$ cat src/rtl/bnn_pkg.sv
`default_nettype none
// ============================================================================
//  Module      : bnn_pkg
//  Description : Shared widths, FSM state encoding and popcount helper for
//                the time-multiplexed binary neural network classifier.
//  Revision    : 1.0 - initial release
// ============================================================================
package bnn_pkg;

   // Default network geometry; the core itself is parametrised and derives
   // its own widths, these describe the default build.
   localparam int DEF_FEAT_CNT   = 19;
   localparam int DEF_FEAT_BITS  = 4;
   localparam int DEF_HIDDEN_CNT = 40;
   localparam int DEF_CLASS_CNT  = 3;

   localparam int IN_BITS  = DEF_FEAT_CNT * DEF_FEAT_BITS;
   localparam int SUM_BITS = $clog2(DEF_HIDDEN_CNT + 1);
   localparam int IDX_BITS = $clog2(DEF_CLASS_CNT);

   // Widest vector the popcount helper handles; callers zero-extend into it.
   localparam int POP_MAX  = 1024;

   typedef enum logic [1:0] {
      IDLE = 2'd0,
      HID  = 2'd1,
      CLS  = 2'd2,
      DONE = 2'd3
   } state_t;

   // Number of set bits in v.
   function automatic int unsigned popcount(input logic [POP_MAX-1:0] v);
      int unsigned n;
      n = 0;
      for (int i = 0; i < POP_MAX; i++) begin
         n = n + {31'd0, v[i]};
      end
      return n;
   endfunction

endpackage
`default_nettype wire

$ cat src/rtl/bnn_xnor_popcount.sv
`default_nettype none
// ============================================================================
//  Module      : bnn_xnor_popcount
//  Description : Combinational binary dot product: counts positions where
//                a and b agree, i.e. popcount(~(a ^ b)).
//  Revision    : 1.0 - initial release
// ============================================================================
module bnn_xnor_popcount
   import bnn_pkg::*;
#(
   parameter int WIDTH = 8
) (
   input  logic [WIDTH-1:0]           a,
   input  logic [WIDTH-1:0]           b,
   output logic [$clog2(WIDTH+1)-1:0] count
);

   localparam int CNT_W = $clog2(WIDTH + 1);

   logic [POP_MAX-1:0] w_ext;

   // Agreement vector zero-extended into the helper's fixed width; the
   // padding contributes nothing to the count.
   always_comb begin
      w_ext              = '0;
      w_ext[WIDTH-1:0]   = ~(a ^ b);
      count              = CNT_W'(popcount(w_ext));
   end

endmodule
`default_nettype wire

$ cat src/rtl/bnn_seq_classifier.sv
`default_nettype none
// ============================================================================
//  Module      : bnn_seq_classifier
//  Description : Time-multiplexed BNN classifier. One hidden neuron per cycle,
//                then one class neuron per cycle with a running argmax.
//                Result is held under output backpressure.
//  Revision    : 1.0 - initial release
// ============================================================================
module bnn_seq_classifier
   import bnn_pkg::*;
#(
   parameter int FEAT_CNT   = DEF_FEAT_CNT,
   parameter int FEAT_BITS  = DEF_FEAT_BITS,
   parameter int HIDDEN_CNT = DEF_HIDDEN_CNT,
   parameter int CLASS_CNT  = DEF_CLASS_CNT,
   parameter logic [HIDDEN_CNT*FEAT_CNT*FEAT_BITS-1:0] W1 = '0,
   parameter logic [CLASS_CNT*HIDDEN_CNT-1:0]          W2 = '0
) (
   input  logic                               clk,
   input  logic                               rst,
   input  logic [FEAT_CNT*FEAT_BITS-1:0]      features,
   input  logic                               in_valid,
   output logic                               in_ready,
   output logic [$clog2(CLASS_CNT)-1:0]       prediction,
   output logic [$clog2(HIDDEN_CNT+1)-1:0]    max_score,
   output logic                               out_valid,
   input  logic                               out_ready,
   output logic                               busy
);

   localparam int IN_W   = FEAT_CNT * FEAT_BITS;
   localparam int HPC_W  = $clog2(IN_W + 1);
   localparam int CPC_W  = $clog2(HIDDEN_CNT + 1);
   localparam int PRED_W = $clog2(CLASS_CNT);
   localparam int MAX_N  = (HIDDEN_CNT > CLASS_CNT) ? HIDDEN_CNT : CLASS_CNT;
   localparam int CNT_W  = $clog2(MAX_N);

   state_t              r_state;
   logic [IN_W-1:0]     r_x;
   logic [HIDDEN_CNT-1:0] r_h;
   logic [CNT_W-1:0]    r_cnt;
   logic [CPC_W-1:0]    r_best_score;
   logic [PRED_W-1:0]   r_best_idx;

   logic [IN_W-1:0]       w_w1_row;
   logic [HIDDEN_CNT-1:0] w_w2_row;
   logic [HPC_W-1:0]      w_hpc;
   logic [CPC_W-1:0]      w_cpc;
   logic [HPC_W:0]        w_pc2;
   logic                  w_hbit;
   logic                  w_take;
   logic [CPC_W-1:0]      w_fin_score;
   logic [PRED_W-1:0]     w_fin_idx;

   // Weight row selection by counter; rows past the end select zero, which
   // only happens for the matrix not in use in the current phase.
   always_comb begin
      w_w1_row = '0;
      w_w2_row = '0;
      for (int j = 0; j < HIDDEN_CNT; j++) begin
         if (r_cnt == CNT_W'(j)) w_w1_row = W1[j*IN_W +: IN_W];
      end
      for (int c = 0; c < CLASS_CNT; c++) begin
         if (r_cnt == CNT_W'(c)) w_w2_row = W2[c*HIDDEN_CNT +: HIDDEN_CNT];
      end
   end

   bnn_xnor_popcount #(.WIDTH(IN_W)) u_hid_pop (
      .a     (r_x),
      .b     (w_w1_row),
      .count (w_hpc)
   );

   bnn_xnor_popcount #(.WIDTH(HIDDEN_CNT)) u_cls_pop (
      .a     (r_h),
      .b     (w_w2_row),
      .count (w_cpc)
   );

   // Neuron activation and argmax update; 2*pc keeps one extra bit so the
   // threshold compare never wraps. Strict greater-than keeps the lower index
   // on ties, and class 0 always seeds the running best.
   always_comb begin
      w_pc2       = {w_hpc, 1'b0};
      w_hbit      = (w_pc2 >= (HPC_W+1)'(IN_W));
      w_take      = (r_cnt == '0) || (w_cpc > r_best_score);
      w_fin_score = w_take ? w_cpc : r_best_score;
      w_fin_idx   = w_take ? r_cnt[PRED_W-1:0] : r_best_idx;
   end

   // Control FSM with registered handshake outputs and result registers.
   always_ff @(posedge clk) begin
      if (!rst) begin
         r_state      <= IDLE;
         r_x          <= '0;
         r_h          <= '0;
         r_cnt        <= '0;
         r_best_score <= '0;
         r_best_idx   <= '0;
         in_ready     <= 1'b1;
         out_valid    <= 1'b0;
         busy         <= 1'b0;
         prediction   <= '0;
         max_score    <= '0;
      end else begin
         case (r_state)
            IDLE: begin
               if (in_valid && in_ready) begin
                  r_x      <= features;
                  r_h      <= '0;
                  r_cnt    <= '0;
                  r_state  <= HID;
                  in_ready <= 1'b0;
                  busy     <= 1'b1;
               end
            end
            HID: begin
               for (int j = 0; j < HIDDEN_CNT; j++) begin
                  if (r_cnt == CNT_W'(j)) r_h[j] <= w_hbit;
               end
               if (r_cnt == CNT_W'(HIDDEN_CNT-1)) begin
                  r_cnt   <= '0;
                  r_state <= CLS;
               end else begin
                  r_cnt <= r_cnt + 1'b1;
               end
            end
            CLS: begin
               r_best_score <= w_fin_score;
               r_best_idx   <= w_fin_idx;
               if (r_cnt == CNT_W'(CLASS_CNT-1)) begin
                  r_cnt      <= '0;
                  r_state    <= DONE;
                  busy       <= 1'b0;
                  out_valid  <= 1'b1;
                  prediction <= w_fin_idx;
                  max_score  <= w_fin_score;
               end else begin
                  r_cnt <= r_cnt + 1'b1;
               end
            end
            DONE: begin
               if (out_ready) begin
                  r_state   <= IDLE;
                  out_valid <= 1'b0;
                  in_ready  <= 1'b1;
               end
            end
            default: begin
               r_state <= IDLE;
            end
         endcase
      end
   end

endmodule
`default_nettype wire

$ cat config.mk
export PLATFORM = ihp-sg13g2
export DESIGN_NAME = bnn_seq_classifier
export DESIGN_NICKNAME = d
export VERILOG_FILES = /design/src/rtl/bnn_pkg.sv /design/src/rtl/bnn_xnor_popcount.sv /design/src/rtl/bnn_seq_classifier.sv
export SDC_FILE = /design/constraint.sdc
export NUM_CORES = 1
export LEC_CHECK = 0
export BUFFER_PORTS_ARGS = -buffer_cell sg13g2_buf_2
export CAP_MARGIN = 20
export CORE_MARGIN = 20
export CORE_UTILIZATION = 68
export CTS_BUF_LIST = sg13g2_buf_4 sg13g2_buf_8 sg13g2_buf_16
export DETAILED_ROUTE_END_ITERATION = 8
export GPL_ROUTABILITY_DRIVEN = 0
export PLACE_DENSITY = 0.89
export SLEW_MARGIN = 10
export SYNTH_ARGS = -nofsm -noshare
export SYNTH_HDL_FRONTEND = slang
export SYNTH_HIERARCHICAL = 1
export SYNTH_SLANG_ARGS = --single-unit
$ cat constraint.sdc
create_clock -name clk -period 5.8 [get_ports clk]
set_input_delay 0.87 -clock clk [delete_from_list [all_inputs] [get_ports clk]]
set_output_delay 0.87 -clock clk [all_outputs]
set_load 0.01 [all_outputs]
==> results.txt, run 1 <==
final WL: 49.2 mm
grt ovf: 0
crit start category: flop
max-fanout violation count: 1
DP HPWL: 38.1 mm
WL per Instance: 22.8 µm
layout cell share with drive strength beyond 1: 7.92%
core area: 0.0339 mm²
most frequent cells in the layout: nand2_1 (292), xnor2_1 (206), a21oi_1 (184)
Avg Synthesized Cell Area: 13.6 µm²
final cycle utilization of the critical path: 82.7%
Num CTS Buffers: 49
Syn Inst Count: 1,746
die area: 0.0515 mm²
nets@finish: 2,227
crit path DAT: 5.05 ns
Worst-Margin Slew: 0.415 ns
Finished Cell Area: 0.0278 mm²
first-pass iteration count of the detailed router: 5
Fmax: 208 MHz
vias in the first global route: 12.5k
Area Overhead vs Synth: 17.1%
Layout Utilization: 82.1%
Post-CTS Setup Repair Bufs: 0
Final setup viols: 0
hold crit path type: flop to flop
RSZ-0062 raised after global routing: no
routed vias/inst: 6.06
I/O Pins: 91
clock-pin slew on the worst setup and hold paths: 0.04 ns
Initial Utilization: 70.1%
Crit Path Class: flop to flop
Tapcells: 0
Fillers: 1,365
failing checks: max-fanout violations
placed cell area: 0.0262 mm²
H-tree depth: 5
Max-cap violations: 0
Setup Skew: 0.0125 ns
setup TNS: 0 ns
post-route ant nets: 0
endpoints failing hold: 0
origin of the worst setup path: r_x[49]
outcome: finished with violations
via count: 13.1k
Die W: 227 µm
CTS resizes: 0
r2r startpoint: r_x[49]
post-layout min period: 4.80 ns
pin count of the biggest net entering global routing: 17
clk root buf: buf_8
worst hold start: r_x[59]
DR iter-0 viols: 825
# diodes: 0
DRC: 0
Slew headroom: 83.4%
first-pass GRT wire length: 78.2 mm
Buffers on Ports: 90
Rows: 48
Post-CTS Hold Buffers: 0
YS warnings: 5
mapped cell area: 0.0238 mm²
worst skew pair latency: 0.38 ns
endpoint class of the critical path: flop
clock sink total: 143
critical path required time: 6.05 ns
Total Routing Usage GR: 12.5%
commonest non-fill, non-tap cell in the layout: nand2_1
CTS tree: done
CTS Buffer Depth: 3
antenna violations before repair: 0
worst-path maximum fanout: 8
Die Ht: 227 µm
Pins Over Slew Limit: 0
## per-stage QoR
step	hold WS [ns]	cells	setup WS, ns
after CTS	0.308	2160	1.07
after global routing	0.324	2160	0.611
after global placement	0.293	2096	1.42
after detailed placement	0.300	2096	1.16
after floorplan	0.283	2014	2.16
final	0.306	2160	1.00
## registers in the layout, indices dropped and copies added, names as in the netlist
| name | cells |
|---|---|
| max_score | 6 |
| r_x | 76 |
| in_ready | 1 |
| prediction | 2 |
| busy | 1 |
| r_cnt | 6 |
| r_state | 2 |
| out_valid | 1 |
| r_best_idx | 2 |
| r_h | 40 |
| r_best_score | 6 |
## layout make-up
type | instances | area (µm²) | area share (%)
clock inverter | 15 | 81.6 | 0.294
multi-input combinational | 1492 | 15800 | 56.7
timing repair buffer | 162 | 1340 | 4.81
clock buffer | 49 | 1500 | 5.41
tie | 270 | 1960 | 7.04
sequential | 143 | 7010 | 25.2
inverter | 29 | 160 | 0.574
## worst max-delay path, stage by stage, from the launching register on
cell and delay (ns):
dfrbpq_1 0.20, xnor2_1 0.14, xnor2_1 0.16, xor2_1 0.25
mux2_1 0.22, nor4_1 0.36, buf_1 0.23, nand3b_1 0.11
mux2_1 0.11, and4_1 0.21, buf_1 0.15, xnor2_1 0.21
mux2_1 0.25, nand2b_1 0.12, nor4_1 0.19, nor4_1 0.11
a221oi_1 0.20, a21oi_2 0.07, a22oi_1 0.15, or2_1 0.14
xor2_1 0.11, or2_1 0.09, o21ai_1 0.07, a21oi_1 0.31
buf_1 0.26, mux2_1 0.14, and2_1 0.09
## worst paths after layout
check,to,slack [ns],cells after the start
worst max register to register,r_h[12],1.00,26
worst min-delay path,r_x[59],0.31,2
worst min register to register,r_x[59],0.31,2
worst max-delay path,r_h[12],1.00,26
## layer usage
layer,track usage (%),routed length [µm],up-vias
Metal1,-,-,6645
Metal2,32.0,25100,5888
Metal3,19.3,21200,560
Metal4,0.300,2880,6
Metal5,0,34,-
Power of run 1 is not shown: default switching activity piles up to over one toggle a cycle in this logic, so the estimate is an artifact.
==> inputs of run 2 (changes only) <==
--- a/config.mk
+++ b/config.mk
@@ -8,11 +8,11 @@
 export BUFFER_PORTS_ARGS = -buffer_cell sg13g2_buf_2
 export CAP_MARGIN = 20
 export CORE_MARGIN = 20
-export CORE_UTILIZATION = 68
+export CORE_UTILIZATION = 63
 export CTS_BUF_LIST = sg13g2_buf_4 sg13g2_buf_8 sg13g2_buf_16
 export DETAILED_ROUTE_END_ITERATION = 8
 export GPL_ROUTABILITY_DRIVEN = 0
-export PLACE_DENSITY = 0.89
+export PLACE_DENSITY = 0.83
 export SLEW_MARGIN = 10
 export SYNTH_ARGS = -nofsm -noshare
 export SYNTH_HDL_FRONTEND = slang
==> constraint.sdc (replaced) <==
create_clock -name clk -period 4.73 [get_ports clk]
set_input_delay 0.7095 -clock clk [delete_from_list [all_inputs] [get_ports clk]]
set_output_delay 0.7095 -clock clk [all_outputs]
set_load 0.01 [all_outputs]
==> run 2 against run 1 <==
The flow still finishes with violations (max-fanout violations); cell count grew 0.28%; cell area grew 0.34%; worst setup slack lost 0.68 ns; clock-buffer cell count is the same; core utilization shrank 6.0 points; critical path depth is the same; flip-flop and latch count is the same; highest routed layer unchanged.
==> results.txt, run 2 (synthesis results as in run 1) <==
r2r startpoint: r_x[49]
Worst-Margin Slew: 0.493 ns
Tapcells: 0
endpoint class of the critical path: flop
Buffers on Ports: 90
CTS Buffer Depth: 3
via count: 12.8k
outcome: finished with violations
core area: 0.0367 mm²
grt ovf: 0
first-pass GRT wire length: 76.4 mm
hold crit path type: flop to flop
Most Frequent Cell on Critical Path: mux2_1
DRT Metal2 WL: 25.0 mm
Metal4 wirelength from detailed routing: 2.07 mm
Pins Over Slew Limit: 0
commonest non-fill, non-tap cell in the layout: nand2_1
CTS tree: done
origin of the worst setup path: r_x[49]
worst-path maximum fanout: 8
DP HPWL: 38.3 mm
antenna violations before repair: 0
final cycle utilization of the critical path: 93.3%
layout cell share with drive strength beyond 1: 8.13%
Initial Utilization: 64.8%
final WL: 47.7 mm
WL per Instance: 22.0 µm
Rows: 50
placed cell area: 0.0263 mm²
I/O Pins: 91
Finished Cell Area: 0.0279 mm²
Metal3 routed WL: 20.5 mm
clk root buf: buf_8
Setup Skew: 0.00818 ns
R2R depth: 26
max FFs per register: 76
RSZ-0062 raised after global routing: no
DRC: 0
Final setup viols: 0
biggest regs: r_x (76), r_h (40)
critical path's slowest cell: xor2_1
CP peak stage delay: 0.26 ns
critical path required time: 4.98 ns
routed vias/inst: 5.90
Die W: 234 µm
crit start category: flop
most frequent cells in the layout: nand2_1 (292), xnor2_1 (206), a21oi_1 (183)
endpoints failing hold: 0
hold depth: 2
Fmax: 227 MHz
Reg with most FFs: r_x
die area: 0.0548 mm²
Hold EP: r_x[3]
pin count of the biggest net entering global routing: 17
first-pass iteration count of the detailed router: 5
worst hold start: r_x[3]
Num CTS Buffers: 49
WP buf/inv: 3
Slew headroom: 80.4%
Die Ht: 234 µm
worst r2r dst: r_h[23]
Max-cap violations: 0
Area Overhead vs Synth: 17.5%
failing checks: max-fanout violations
max-fanout violation count: 1
post-route ant nets: 0
Crit Path Class: flop to flop
post-layout min period: 4.41 ns
Total Routing Usage GR: 11.5%
DR iter-0 viols: 843
clock-pin slew on the worst setup and hold paths: 0.03 ns
reg-to-reg slack, setup: 0.32 ns
clock sink total: 143
vias in the first global route: 12.4k
worst skew pair latency: 0.37 ns
family with the most delay on the worst path: simple AND/OR/NAND/NOR gates
# diodes: 0
setup TNS: 0 ns
crit path DAT: 4.67 ns
nets@finish: 2,233
H-tree depth: 5
-- run 2: worst min-delay path: stages, from the launching register on --
cell and delay [ns]:
dfrbpq_1 0.18, nand2_1 0.04, a21oi_1 0.05
-- run 2: repair_timing --
action                                  CTS  global route
endpoints found under the setup margin    0            48
hold buffers                              0             0
resized for setup                         0             2
setup buffers                             0             1
-- run 2: per-layer routing --
layer	part of all wire [%]	global-route usage, %	vias to the layer above
Metal4	4.3	0.224	17
Metal2	52	29.0	5675
Metal5	0.50	0.0758	-
Metal1	-	-	6661
Metal3	43	17.8	432
-- run 2: layout make-up --
| type | instances | area [µm²] |
|---|---|---|
| clock inverter | 15 | 81.6 |
| sequential | 143 | 7010 |
| clock buffer | 49 | 1500 |
| inverter | 29 | 160 |
| multi-input combinational | 1492 | 15800 |
| timing repair buffer | 168 | 1420 |
| fill | 1720 | 8740 |
| tie | 270 | 1960 |
-- run 2: how the worst max path moves through the flow --
stage,end,slack [ns],depth (start not counted)
4_1_cts,r_h[39],0.12,26
2_1_floorplan,r_h[1],1.09,26
5_1_grt,r_h[23],0.006,26
6_report,r_h[23],0.32,26
3_3_place_gp,r_h[35],0.40,27
3_5_place_dp,r_h[35],0.13,27
-- run 2: metrics by stage --
step                      hold slack (ns)  worst slack (ns)  utilization (%)  std cells
final                               0.306             0.317             76.2       2166
after global routing                0.322           0.00649             76.2       2166
after CTS                           0.306             0.115             76.0       2165
after detailed placement            0.299             0.133             71.7       2101
after global placement              0.292             0.397             71.7       2101
after floorplan                     0.283              1.09                -       2014
Power of run 2 is left out for the same reason.
==> inputs of run 3 (changes only) <==
--- a/config.mk
+++ b/config.mk
@@ -16,5 +16,4 @@
 export SLEW_MARGIN = 10
 export SYNTH_ARGS = -nofsm -noshare
 export SYNTH_HDL_FRONTEND = slang
-export SYNTH_HIERARCHICAL = 1
 export SYNTH_SLANG_ARGS = --single-unit
==> run 3 against run 2 <==
The flow still finishes with violations (max-fanout violations); routed wire length decreased by 5.3%; core utilization decreased by 6.5 points; register-to-register slack improved by 0.18 ns; cell area decreased by 8.3%; cell count decreased by 8.6%; synthesized cell count increased by 4.2%; non-clock buffer count increased by 16; area after synthesis increased by 0.50%; die area increased by 0.41%; clock skew about the same; fmax increased by 4.3%; highest routed layer unchanged.
==> results.txt, run 3 <==
routed vias/inst: 6.26
Metal4 wirelength from detailed routing: 2.36 mm
origin of the worst setup path: r_h[26]
WP buf/inv: 1
critical path's slowest cell: a21oi_1
crit path DAT: 4.49 ns
antenna violations before repair: 0
WL per Instance: 22.8 µm
internal power: 0.00472 W
CP peak stage delay: 0.42 ns
die area: 0.0551 mm²
Area Overhead vs Synth: 7.20%
commonest cells in the netlist: a21oi_1 (209), nand2_1 (171), buf_1 (153)
nets@finish: 2,046
GRT Max-Usage Layer: Metal2
core area: 0.0367 mm²
most frequent cells in the layout: a21oi_1 (209), nand2_1 (171), xnor2_1 (146)
commonest non-fill, non-tap cell in the layout: a21oi_1
Pins Over Slew Limit: 0
share of power burned in registers: 23.0%
grt ovf: 0
CTS Buffer Depth: 3
post-route ant nets: 0
Die Ht: 235 µm
clk root buf: buf_8
synth top area cells: dfrbpq_1 (29%), xnor2_1 (8.9%), a21oi_1 (7.9%), o21ai_1 (5.4%), nand2_1 (5.2%)
max FFs per register: 76
Post-CTS Setup Repair Bufs: 0
post-synth top area share: 29.3%
Crit Path Class: flop to flop
final cycle utilization of the critical path: 89.5%
critical path required time: 4.98 ns
worst-path maximum fanout: 8
placed cell area: 0.0240 mm²
Num CTS Buffers: 49
Syn Inst Count: 1,820
Fmax: 236 MHz
mapped cell area: 0.0239 mm²
post-layout min period: 4.23 ns
IR drop worst, VDD: 16.7 mV
r2r startpoint: r_h[26]
DRC: 0
endpoints failing hold: 0
cell taking the most area after synthesis: dfrbpq_1
Min Hold Slack: 0.307 ns
FF/Latch Area: 0.00701 mm²
primary flip-flop cell chosen by synthesis mapping: dfrbpq_1
DP HPWL: 35.4 mm
crit start category: flop
Max-cap violations: 0
# diodes: 0
flop and latch count out of synthesis: 143
GR Layer Usage Metal3: 17.7%
endpoint class of the critical path: flop
clock-pin slew on the worst setup and hold paths: 0.03 ns
CTS resizes: 0
Rows: 50
DR iter-0 viols: 845
first-pass iteration count of the detailed router: 5
footprint of the multi-input gates: 0.0143 mm²
max-fanout violation count: 1
clock sink total: 143
Metal3 routed WL: 20.7 mm
Leakage: 837 nW
RSZ-0062 raised after global routing: no
Fillers: 1,818
worst path cell trace: xnor2_1 -> xnor2_1 -> xor2_1 -> xnor2_1 -> xnor2_1 -> xnor2_1 -> buf_1 -> o21ai_1 -> a22oi_1 -> nor2_1 -> mux2_1 -> nor3_1 -> o21ai_1 -> nor3_1 -> a221oi_1 -> nor3_1 -> a22oi_1 -> a21oi_1 -> mux2_1 -> and2_1
Reg with most FFs: r_x
Die W: 235 µm
Pwr per Cell Area: 314 mW/mm²
Total Routing Usage GR: 10.8%
CTS tree: done
unique cell type count in the Yosys netlist: 39
biggest regs: r_x (76), r_h (40)
Slew headroom: 60.9%
Worst-Margin Slew: 0.981 ns
via count: 12.4k
worst skew pair latency: 0.37 ns
first-pass GRT wire length: 72.3 mm
Initial Utilization: 65.0%
combinational fraction of design power: 58.7%
DRT Metal2 WL: 22.1 mm
outcome: finished with violations
net switching power: 0.00331 W
Finished Cell Area: 0.0256 mm²
worst hold start: max_score[0]
layout cell share with drive strength beyond 1: 8.03%
family with the most delay on the worst path: XOR/XNOR gates
Final setup viols: 0
Tapcells: 0
Post-CTS Hold Buffers: 0
Buffers on Ports: 90
hold crit path type: flop to flop
pin count of the biggest net entering global routing: 17
sequential area share after synthesis: 29.3%
H-tree depth: 5
failing checks: max-fanout violations
I/O Pins: 91
clock share of power: 18.3%
Most Frequent Cell on Critical Path: xnor2_1
Avg Synthesized Cell Area: 13.1 µm²
vias in the first global route: 12.0k
final WL: 45.2 mm
most common cell in the synthesized netlist: a21oi_1
YS warnings: 1
setup TNS: 0 ns
grt Metal2 use: 25.9%
sw frac: 41.2%
Setup Skew: 0.00832 ns
GRT Metal4 Usage: 0.367%
run 3: worst register-to-register path: stages, from the launching register on:
cell	delay, ns
dfrbpq_1	0.21
xnor2_1	0.12
xnor2_1	0.35
xor2_1	0.26
xnor2_1	0.23
xnor2_1	0.31
xnor2_1	0.17
buf_1	0.18
o21ai_1	0.10
a22oi_1	0.16
nor2_1	0.08
mux2_1	0.14
nor3_1	0.18
o21ai_1	0.26
nor3_1	0.15
a221oi_1	0.11
nor3_1	0.23
a22oi_1	0.16
a21oi_1	0.42
mux2_1	0.25
and2_1	0.07
run 3: area by class of cell:
cell class / count / area share, %
multi-input cells: 1419 / 56.0
flip-flops and latches: 143 / 27.4
tie cells: 143 / 4.06
repair buffers: 184 / 5.86
clock buffers: 49 / 5.88
clock inverters: 15 / 0.319
inverters: 26 / 0.553
run 3: kinds of logic (layout without fill, tap and decap cells):
logic type	Yosys count	count (layout)	synth area share (%)
other	1	143	0.0304
multiplexers	28	28	2.14
buffers and inverters	257	274	10.6
XOR/XNOR	192	192	11.7
AO/OA/AOI/OAI	432	432	17.7
flip-flops	143	143	29.3
AND/OR/NAND/NOR	767	767	28.5
run 3: path summary, 6_finish.rpt:
check | endpoint | slack, ns | cells after the start
worst min-delay path | max_score[0] | 0.31 | 2
worst max-delay path | r_best_score[4] | 0.50 | 20
worst min register to register | max_score[0] | 0.31 | 2
worst max register to register | r_best_score[4] | 0.50 | 20
run 3: routing by layer:
metal   share of wire, %  vias to the layer above
Metal4               5.2                        6
Metal1                 -                     6400
Metal5             0.080                        -
Metal2                49                     5543
Metal3                46                      444
run 3: stage by stage:
stage	std cells	total power [W]	util [%]	setup slack [ns]
after CTS	1979	0.00798	69.7	0.570
final	1979	0.00804	69.7	0.498
after floorplan	1962	0.00611	-	1.37
after detailed placement	1915	0.00646	65.3	0.624
after global placement	1915	0.00626	65.3	0.713
after global routing	1979	0.00858	69.7	0.0860
run 3: power by group through the flow:
| stage | Sequential, W | Clock [W] | Combinational [W] |
|---|---|---|---|
| floorplan | 0.00180 | 0 | 0.00431 |
| global route | 0.00186 | 0.00154 | 0.00518 |
| detailed placement | 0.00186 | 0 | 0.00460 |
| finish | 0.00185 | 0.00147 | 0.00472 |
| global placement | 0.00185 | 0 | 0.00441 |
| CTS | 0.00185 | 0.00148 | 0.00465 |
No activity file was read; power rests on OpenSTA's default activity.
